## src/rtl/register_dump_reader.sv

```systemverilog
// Read-side sequencer: snapshots the register bank on start, then streams the words out
// in index order over a valid/ready handshake, followed by a one-cycle done pulse.
module register_dump_reader #(
    parameter int unsigned NUM_REGS = 4,
    parameter int unsigned WIDTH    = 4,
    parameter int unsigned IDX_W    = 2
) (
    input  logic                      clock,
    input  logic                      reset,
    input  logic                      start,
    input  logic [NUM_REGS*WIDTH-1:0] regValues,
    input  logic                      outReady,
    output logic [WIDTH-1:0]          dataOut,
    output logic [IDX_W-1:0]          indexOut,
    output logic                      dataValid,
    output logic                      lastOut,
    output logic                      busy,
    output logic                      done
);

    localparam logic [IDX_W-1:0] LastIdx = IDX_W'(NUM_REGS - 1);

    typedef enum logic [1:0] {StIdle, StSend, StDone} state_e;

    state_e                    state_q;
    logic [NUM_REGS*WIDTH-1:0] snap_q;
    logic [IDX_W-1:0]          next_idx;

    assign next_idx = indexOut + 1'b1;

    // All outputs are registers; outReady only steers next-state, never an output directly.
    always_ff @(posedge clock or posedge reset) begin
        if (reset) begin
            state_q   <= StIdle;
            snap_q    <= '0;
            dataOut   <= '0;
            indexOut  <= '0;
            dataValid <= 1'b0;
            lastOut   <= 1'b0;
            busy      <= 1'b0;
            done      <= 1'b0;
        end else begin
            case (state_q)
                StIdle: begin
                    if (start) begin
                        snap_q    <= regValues;
                        dataOut   <= regValues[WIDTH-1:0];
                        indexOut  <= '0;
                        dataValid <= 1'b1;
                        lastOut   <= 1'b0;
                        busy      <= 1'b1;
                        state_q   <= StSend;
                    end
                end
                StSend: begin
                    // dataValid is always high here, so outReady alone marks a transfer.
                    if (outReady) begin
                        if (lastOut) begin
                            dataValid <= 1'b0;
                            lastOut   <= 1'b0;
                            done      <= 1'b1;
                            state_q   <= StDone;
                        end else begin
                            indexOut <= next_idx;
                            dataOut  <= snap_q[next_idx*WIDTH +: WIDTH];
                            lastOut  <= (next_idx == LastIdx);
                        end
                    end
                end
                StDone: begin
                    done    <= 1'b0;
                    busy    <= 1'b0;
                    state_q <= StIdle;
                end
                default: state_q <= StIdle;
            endcase
        end
    end

endmodule

```

## config.mk

```make
export PLATFORM = asap7
export DESIGN_NAME = register_dump_reader
export DESIGN_NICKNAME = d
export VERILOG_FILES = /design/src/rtl/register_dump_reader.sv
export SDC_FILE = /design/constraint.sdc
export NUM_CORES = 1
export LEC_CHECK = 0
export BUFFER_PORTS_ARGS = -buffer_cell BUFx2_ASAP7_75t_R
export CORE_ASPECT_RATIO = 0.5
export CORE_UTILIZATION = 37
export CORNER = TC
export DETAILED_ROUTE_END_ITERATION = 10
export PLACE_DENSITY = 0.6
export SLEW_MARGIN = 10
export SYNTH_ARGS = -nofsm -noshare
export SYNTH_HDL_FRONTEND = slang
export SYNTH_SLANG_ARGS = --single-unit
```

## constraint.sdc

```tcl
# times in ps, capacitances in fF
create_clock -name clock -period 430 [get_ports clock]
set_input_delay 86 -clock clock [delete_from_list [all_inputs] [get_ports clock]]
set_output_delay 86 -clock clock [all_outputs]
set_load 10 [all_outputs]
```

==> results of run 1 <==
registers in the layout (all words and copies together) (netlist names):
register,count
state_q,2
snap_q,16
busy,1
done,1
lastOut,1
dataValid,1
dataOut,4
indexOut,2
cell families after synthesis:
kind of cell	share of synthesized area, %
compound gates	24.03
flops	47.93
other cells	0.1975
buf+inv	9.546
simple gates	18.30
through the flow:
step / cell area, um^2 / std cells / total power, uW
floorplan: 23.33 / 173 / 397.6
global placement: 25.46 / 233 / 412.5
detailed placement: 25.46 / 233 / 414.3
CTS: 25.76 / 236 / 448.3
global route: 25.76 / 236 / 463.0
finish: 25.76 / 236 / 445.7
layout make-up:
type	count	area [um^2]
clock buffers	3	0.3062
fillers	304	30.20
inverters	21	1.021
multi-input cells	89	9.375
flip-flops and latches	28	10.61
well taps	38	1.108
tie cells	28	1.225
repair buffers	29	2.114
routing by layer:
layer	GRT usage, %	vias to the layer above	wire length, um
M7	0	-	0
M1	-	561	-
M4	2.121	20	30
M2	12.26	799	169
M6	0	0	0
M5	2.320	0	21
M3	9.840	58	181
placed cells by master (no fill, tap or decap):
cell	netlist	final
AND2x2	2	2
AND2x4	1	1
AND3x1	2	2
AND3x4	1	1
AND5x1	1	1
AO21x1	6	6
AO22x2	4	4
AO31x2	1	1
AOI21x1	1	1
BUFx2	1	29
BUFx4	0	3
DFFASRHQNx1	28	28
INVx1	18	18
INVx3	2	2
INVx4	1	1
NAND2x1	17	17
NAND2x2	1	1
NAND3x2	1	1
NOR2x1	2	2
OA211x2	12	12
OA21x2	23	23
OAI21x1	1	1
OR2x2	8	8
OR3x1	5	5
TIEHIx1	1	28
critical path, delay by kind of cell (launching register included):
family | cells | cell delay (ps)
flip-flops | 1 | 123
buffers and inverters | 2 | 67
worst max path at each step:
stage | endpoint | cells after the start
after global placement | indexOut[1] | 2
after global routing | indexOut[1] | 2
final | indexOut[1] | 2
after CTS | indexOut[1] | 2
after detailed placement | snap_q[15]$_DFFE_PP0P_ | 3
after floorplan | done$_DFFE_PP0P_ | 4
report_power, final:
part | leakage (uW) | internal, uW | switching, uW
clock network | 0.000358 | 12.9 | 22.1
registers | 0.00518 | 132 | 36.0
logic | 0.0113 | 114 | 129
==> metrics.md, run 1 <==
| Metric | Value |
|---|---|
| Status | finished, final reports clean |
| Clock-pin slew on the worst setup and hold paths | 29 ps |
| CORE AREA | 55.96 um^2 |
| Worst reg2reg path depth | 3 |
| IO Pins | 30 |
| Fmax | 3006 MHz |
| Drt drc | 0 |
| Worst clock skew | 3.970 ps |
| Leak | 0.01679 uW |
| Starting density of the core | 39.58% |
| Mean Syn Cell Area | 0.1517 um^2 |
| Die W | 12.94 um |
| Hold_buf cts | 0 |
| CTS H-tree lvls | 1 |
| Slowest cell on the critical path | DFFASRHQNx1 |
| Dpl ws | 159.4 ps |
| Routed vias/inst | 6.093 |
| TritonCTS Sinks | 28 |
| Slew @ Worst Pin | 241.3 ps |
| Worst EP required | 344 ps |
| DR pass1 iterations | 2 |
| Hold Path Class | input pin to register |
| # diodes | 0 |
| Max transition margin | 24.60% |
| Pin count of the biggest net entering global routing | 29 |
| Share of async-settable or async-resettable flops after synthesis | 100.0% |
| Max stage delay on crit path | 123 ps |
| Top cells by area, synth | DFFASRHQNx1 (48%), OA21x2 (11%), NAND2x1 (6.7%), OA211x2 (6.3%), INVx1 (3.6%) |
| Nets | 220 |
| Dpl hpwl | 297.7 um |
| Worst Setup End Kind | output port |
| Worst Setup Path Type | register to output port |
| Reg-to-Reg End | snap_q[15]$_DFFE_PP0P_ |
| Reg2Reg Setup Slack | 156 ps |
| Routed vias | 1438 |
| Min-delay src | regValues[7] |
| Worst min-delay path endpoint | snap_q[7]$_DFFE_PP0P_ |
| Setup Buffers After CTS | 0 |
| Post-synth top area share | 47.93% |
| Share of layout cells above drive strength 1 | 44.95% |
| R2r startpoint | state_q[1]$_DFFE_PP0P_ |
| CTS buffer count | 3 |
| Clock Tree Buf Depth | 2 |
| Syn. warnings | 1 |
| Rows | 19 |
| Most frequent cells after synthesis | DFFASRHQNx1 (28), OA21x2 (23), INVx1 (18) |
| CP Cell Sequence | INVx3, BUFx2 |
| Total Routed Length | 403 um |
| Root buf cell | BUFx4 |
| Minimum clock period | 332.6 ps |
| CP Launch Type | register |
| Starting DRT DRC Count | 12 |
| Gpl congestion | 0.5202 |
| Skew-Pair Late Insertion Delay | 56 ps |
| Worst setup margin | 97.38 ps |
| Primary FF master, synth | DFFASRHQNx1 |
| Worst Path Max Fanout | 18 |
| Count leader, synth | DFFASRHQNx1 |
| Final cycle utilization of the critical path | 77.35% |
| Max-Cap Viols | 0 |
| Layout Utilization | 46.04% |
| CTS tree | done |
| Hold slack | 47.71 ps |
| DIE HEIGHT | 7.471 um |
| Worst vdd ir | 7.093 mV |
| Syn Inst Count | 146 |
| First-pass GRT wire length | 658 um |
| Synth area leader | DFFASRHQNx1 |
| Final setup violation count | 0 |
| Grt total ovfl | 0 |
| Yosys cell types | 28 |
| RSZ-0062 raised after global routing | no |
| Max-slew violations | 0 |
| PortBufs | 29 |
| Critical Path Start | indexOut[1]$_DFFE_PP0P_ |
| Post-CTS resize count | 0 |
| Number of global-route vias before repair | 1407 |
| Area grow syn2layout | 16.33% |
| Synth Cell Area | 22.15 um^2 |
| Hold depth | 2 |
| PwrDens | 17300 nW/um^2 |
| Register area share after synthesis | 47.93% |
| Post-route ant nets | 0 |
| Wirelength per Cell | 1.708 um |
| DIE AREA | 96.68 um^2 |
| Yosys reg bits | 28 |
| Worst Path Arrival | 247 ps |
| Total global-route track usage | 5.370% |
| Final Hold Viols | 0 |
| Setup TNS | 0 ps |
Note: power is estimated with default switching activity, not from simulation.
==> run 2: changes to the inputs <==
--- a/config.mk
+++ b/config.mk
@@ -10,7 +10,7 @@
 export CORE_UTILIZATION = 37
 export CORNER = TC
 export DETAILED_ROUTE_END_ITERATION = 10
-export PLACE_DENSITY = 0.6
+export PLACE_DENSITY = 0.62
 export SLEW_MARGIN = 10
 export SYNTH_ARGS = -nofsm -noshare
 export SYNTH_HDL_FRONTEND = slang
==> constraint.sdc (replaced) <==
# times in ps, capacitances in fF
create_clock -name clock -period 300 [get_ports clock]
set_input_delay 60 -clock clock [delete_from_list [all_inputs] [get_ports clock]]
set_output_delay 60 -clock clock [all_outputs]
set_load 10 [all_outputs]
==> run 2 against run 1 <==
- routed wire length is 2.5% lower
- global-route usage shrank 0.094 points
- clock skew fell by 0.78 ps
- register-to-register slack got worse by 110 ps
==> metrics.md, run 2 (synthesis results as in run 1) <==
| Metric | Value |
|---|---|
| Setup Buffers After CTS | 0 |
| RSZ-0062 raised after global routing | no |
| CP Launch Type | register |
| Share of layout cells above drive strength 1 | 46.04% |
| Reg with most FFs | snap_q |
| Final cycle utilization of the critical path | 93.85% |
| Number of global-route vias before repair | 1402 |
| Worst Setup End Kind | output port |
| Worst clock skew | 3.186 ps |
| Worst Setup Path Type | register to output port |
| Max-Cap Viols | 0 |
| Post-Layout Cell Count | 240 |
| Final setup violation count | 0 |
| Min-delay src | regValues[7] |
| Rows | 19 |
| Status | finished, final reports clean |
| Area grow syn2layout | 18.30% |
| Wirelength per Cell | 1.638 um |
| Nets | 223 |
| Final Hold Viols | 0 |
| Minimum clock period | 281.6 ps |
| CORE AREA | 55.96 um^2 |
| Skew-Pair Late Insertion Delay | 55 ps |
| Total Routed Length | 393 um |
| Max reg flops | 16 |
| Net Sw Power | 270.2 uW |
| Placed cell count | 236 |
| Worst vdd ir | 9.765 mV |
| R2r startpoint | state_q[1]$_DFFE_PP0P_ |
| Commonest cells after routing, fill and taps aside | BUFx2 (29), DFFASRHQNx1 (28), TIEHIx1 (28) |
| PwrDens | 24970 nW/um^2 |
| Internal | 383.9 uW |
| Slew @ Worst Pin | 130.3 ps |
| Post-CTS resize count | 0 |
| Routed vias/inst | 6.046 |
| Grt total ovfl | 0 |
| Fmax | 3552 MHz |
| CTS buffer count | 3 |
| Logic gate share of total power | 55.8% |
| Pin count of the biggest net entering global routing | 29 |
| CTS tree | done |
| DIE AREA | 96.68 um^2 |
| Max-slew violations | 0 |
| Worst min-delay path endpoint | snap_q[7]$_DFFE_PP0P_ |
| Clock Tree Buf Depth | 2 |
| Worst EP required | 240 ps |
| Hold_buf cts | 0 |
| Hold depth | 2 |
| Hold Path Class | input pin to register |
| DIE HEIGHT | 7.471 um |
| Dpl hpwl | 292.3 um |
| Worst Path Max Fanout | 9 |
| Leak | 0.01743 uW |
| CTS H-tree lvls | 1 |
| Setup TNS | 0 ps |
| First-pass GRT wire length | 669 um |
| Die W | 12.94 um |
| Gpl congestion | 0.5468 |
| # diodes | 0 |
| TritonCTS Sinks | 28 |
| Reg-to-Reg End | snap_q[13]$_DFFE_PP0P_ |
| Total global-route track usage | 5.276% |
| Clock-pin slew on the worst setup and hold paths | 29 ps |
| Max transition margin | 59.29% |
| Worst Path Arrival | 222 ps |
| Worst reg2reg path depth | 3 |
| Sw frac | 41.31% |
| Clock Power Share | 9.5% |
| Commonest non-fill, non-tap cell in the layout | BUFx2 |
| Reg2Reg Setup Slack | 44 ps |
| Drt drc | 0 |
| Root buf cell | BUFx4 |
| Post-route ant nets | 0 |
| DR pass1 iterations | 2 |
| Starting DRT DRC Count | 56 |
| Starting density of the core | 39.58% |
| IO Pins | 30 |
| PortBufs | 29 |
| Reg power frac | 34.7% |
| Routed vias | 1451 |
| Biggest regs | snap_q x16, dataOut x4 |
[run 2: changes by cell type in the layout (fill, tap and decap cells not counted), sizes merged]
cell and change:
BUF +4
[run 2: area by class of cell]
cell class                 count  area [um^2]
tap                           38        1.108
clock buffer                   4       0.4811
timing repair buffer          32        2.377
fill                         304        29.76
inverter                      21        1.021
tie                           28        1.225
sequential                    28        10.61
multi-input combinational     89        9.375
[run 2: power by group through the flow]
stage          combinational [uW]  clock, uW  sequential (uW)
6_report                      365       62.2              227
5_1_grt                       381       66.3              230
4_1_cts                       366       63.0              227
3_5_place_dp                  366          0              231
3_3_place_gp                  364          0              231
2_1_floorplan                 348          0              222
[run 2: per-layer routing]
metal  wire length (um)  share of wire (%)  global-route usage (%)  vias up
M6                    0                  0                       0        0
M4                   34                8.7                   1.954       20
M3                  166                 42                   9.263       75
M2                  169                 43                   12.86      788
M7                    0                  0                       0        -
M5                   22                5.6                   1.976        0
M1                    -                  -                       -      568
[run 2: how the worst max path moves through the flow]
stage	from	end	slack, ps	cells after the start
floorplan	lastOut$_DFFE_PP0P_	done$_DFFE_PP0P_	71	4
global placement	state_q[1]$_DFFE_PP0P_	snap_q[15]$_DFFE_PP0P_	56	3
detailed placement	state_q[1]$_DFFE_PP0P_	snap_q[13]$_DFFE_PP0P_	52	3
CTS	indexOut[0]$_DFFE_PP0P_	indexOut[0]	17	2
global route	indexOut[0]$_DFFE_PP0P_	indexOut[0]	9	2
finish	indexOut[0]$_DFFE_PP0P_	indexOut[0]	18	2
[run 2: worst max-delay path, cell delays in order, from the launching register on]
cell and delay (ps):
DFFASRHQNx1 94, INVx3 26, BUFx2 43
[run 2: per-stage QoR]
stage / total power [uW] / setup slack [ps] / hold WS (ps) / area, um^2 / util, %
finish: 654.1 / 18.45 / 22.65 / 26.20 / 46.82
global route: 678.0 / 9.289 / 20.23 / 26.20 / 46.82
CTS: 656.7 / 17.34 / 22.38 / 26.20 / 46.82
detailed placement: 596.9 / 52.06 / 57.36 / 25.72 / 45.96
global placement: 594.9 / 55.83 / 57.53 / 25.72 / 45.96
floorplan: 569.9 / 71.19 / 55.16 / 23.33 / -
==> run 3: changes to the inputs <==
--- a/config.mk
+++ b/config.mk
@@ -6,11 +6,12 @@
 export NUM_CORES = 1
 export LEC_CHECK = 0
 export BUFFER_PORTS_ARGS = -buffer_cell BUFx2_ASAP7_75t_R
+export CAP_MARGIN = 20
 export CORE_ASPECT_RATIO = 0.5
-export CORE_UTILIZATION = 37
+export CORE_UTILIZATION = 50
 export CORNER = TC
 export DETAILED_ROUTE_END_ITERATION = 10
-export PLACE_DENSITY = 0.62
+export PLACE_DENSITY = 0.78
 export SLEW_MARGIN = 10
 export SYNTH_ARGS = -nofsm -noshare
 export SYNTH_HDL_FRONTEND = slang
==> run 3 against run 2 <==
- highest routed layer unchanged
- die area shrank 21%
- clock skew grew 2.3 ps
- largest cell class unchanged
- clock-buffer cell count shrank 1
- hold slack lost 9.8 ps
- via count grew 0.41%
- flip-flop and latch count is the same
- power shrank 3.2%
- clock power shrank 32%
- design area shrank 1.4%
- critical path depth is the same
- routed wire length shrank 4.6%
- sequential power is essentially flat
==> metrics.md, run 3 (synthesis results as in run 1) <==
| Metric | Value |
|---|---|
| CP Cell Sequence | INVx3, BUFx2 |
| Area grow syn2layout | 16.59% |
| Pin count of the biggest net entering global routing | 29 |
| Worst Path Max Fanout | 9 |
| CTS buffer count | 3 |
| Nets | 223 |
| Hold Path Class | input pin to async pin |
| Worst vdd ir | 6.293 mV |
| Worst Path Arrival | 222 ps |
| Final Hold Viols | 0 |
| Drt drc | 0 |
| Layout Utilization | 60.22% |
| TritonCTS Sinks | 28 |
| Max-slew violations | 0 |
| Final setup violation count | 0 |
| Max-Cap Viols | 0 |
| Final cycle utilization of the critical path | 93.98% |
| PwrDens | 24510 nW/um^2 |
| Internal | 364.2 uW |
| Share of layout cells above drive strength 1 | 45.77% |
| Starting density of the core | 51.65% |
| Post-route ant nets | 0 |
| Total global-route track usage | 6.322% |
| Clock-pin slew on the worst setup and hold paths | 46 ps |
| Largest delay share family, worst path | flip-flops |
| Max reg flops | 16 |
| Biggest regs | snap_q x16, dataOut x4 |
| Sw frac | 42.45% |
| Routed vias/inst | 6.200 |
| DIE AREA | 76.53 um^2 |
| CTS tree | done |
| Routing usage on M4 | 2.207% |
| Starting DRT DRC Count | 28 |
| Setup TNS | 0 ps |
| Worst Setup End Kind | output port |
| Grt total ovfl | 0 |
| PortBufs | 29 |
| DIE HEIGHT | 6.706 um |
| Overall power | 632.9 uW |
| Worst EP required | 240 ps |
| GR M3 Demand/Resource | 12.43% |
| Reg with most FFs | snap_q |
| Reg power frac | 35.8% |
| Max transition margin | 60.79% |
| Rows | 17 |
| DR pass1 iterations | 3 |
| CORE AREA | 42.88 um^2 |
| Wirelength per Cell | 1.596 um |
| Clock Power Share | 6.7% |
| CTS H-tree lvls | 1 |
| M2 Use GR | 14.40% |
| CP Launch Type | register |
| Post-CTS resize count | 0 |
| Commonest cells after routing, fill and taps aside | BUFx2 (32), DFFASRHQNx1 (28), TIEHIx1 (28) |
| Routed vias | 1457 |
| Dpl ws | 59.95 ps |
| Worst setup margin | 18.06 ps |
| Fmax | 3547 MHz |
| Logic gate share of total power | 57.6% |
| Slowest cell on the critical path | DFFASRHQNx1 |
| Number of global-route vias before repair | 1403 |
| Minimum clock period | 281.9 ps |
| Net Sw Power | 268.7 uW |
| Die W | 11.41 um |
| Dpl hpwl | 286.1 um |
| First-pass GRT wire length | 625 um |
| Total Routed Length | 375 um |
| # diodes | 0 |
| Worst Setup Path Type | register to output port |
| Max stage delay on crit path | 99 ps |
| Worst clock skew | 5.523 ps |
| GRT busiest layer | M2 |
| Leak | 0.01704 uW |
| Commonest non-fill, non-tap cell in the layout | BUFx2 |
| Setup Buffers After CTS | 0 |
| WP buf/inv | 2 |
| RSZ-0062 raised after global routing | no |
| Hold_buf cts | 0 |
| Clock Tree Buf Depth | 2 |
| Skew-Pair Late Insertion Delay | 52 ps |
| Slew @ Worst Pin | 125.5 ps |
| Root buf cell | BUFx2 |
| Status | finished, final reports clean |
| Gpl congestion | 0.5538 |
| IO Pins | 30 |
run 3: cell count changes in the layout (fill, tap and decap cells not counted), sizes merged:
cell / before / now
BUF: 36 / 35
run 3: power by group through the flow:
stage / Combinational (uW) / Clock, uW / Sequential [uW]
final: 364 / 42.1 / 226
after detailed placement: 365 / 0 / 231
after floorplan: 348 / 0 / 222
after global routing: 379 / 44.9 / 229
after CTS: 365 / 43.0 / 226
after global placement: 362 / 0 / 230
run 3: final timing paths:
path / from / slack (ps) / cells past startpoint / end
max: indexOut[0]$_DFFE_PP0P_ / 18 / 2 / indexOut[0]
min: reset / 13 / 2 / snap_q[11]$_DFFE_PP0P_
max reg2reg: state_q[0]$_DFFE_PP0P_ / 45 / 3 / snap_q[14]$_DFFE_PP0P_
min reg2reg: dataValid$_DFFE_PP0P_ / 55 / 1 / dataValid$_DFFE_PP0P_
max in group asynchronous: reset / 209 / 3 / lastOut$_DFFE_PP0P_
min in group clock: regValues[4] / 22 / 2 / snap_q[4]$_DFFE_PP0P_
run 3: worst reg2reg max path: cells and delay by family (launching register included):
family | cells | stage delay (ps)
compound gates | 1 | 22
flops | 1 | 97
simple gates | 2 | 121
run 3: per-stage QoR:
stage	cell area, um^2	hold WS, ps	std cells
after global routing	25.82	12.11	235
after global placement	25.60	56.82	232
after floorplan	23.33	55.16	173
after detailed placement	25.60	57.39	232
final	25.82	12.87	235
after CTS	25.82	13.10	235
run 3: layout make-up:
class | instances | area (um^2)
fillers | 235 | 17.06
flip-flops and latches | 28 | 10.61
multi-input cells | 89 | 9.375
repair buffers | 32 | 2.377
tie cells | 28 | 1.225
inverters | 21 | 1.021
well taps | 34 | 0.9914
clock buffers | 3 | 0.2187
run 3: metal layers:
layer,vias to the layer above,wire length [um]
M6,0,0
M3,86,168
M2,783,151
M4,21,37
M7,-,0
M1,567,-
M5,0,17
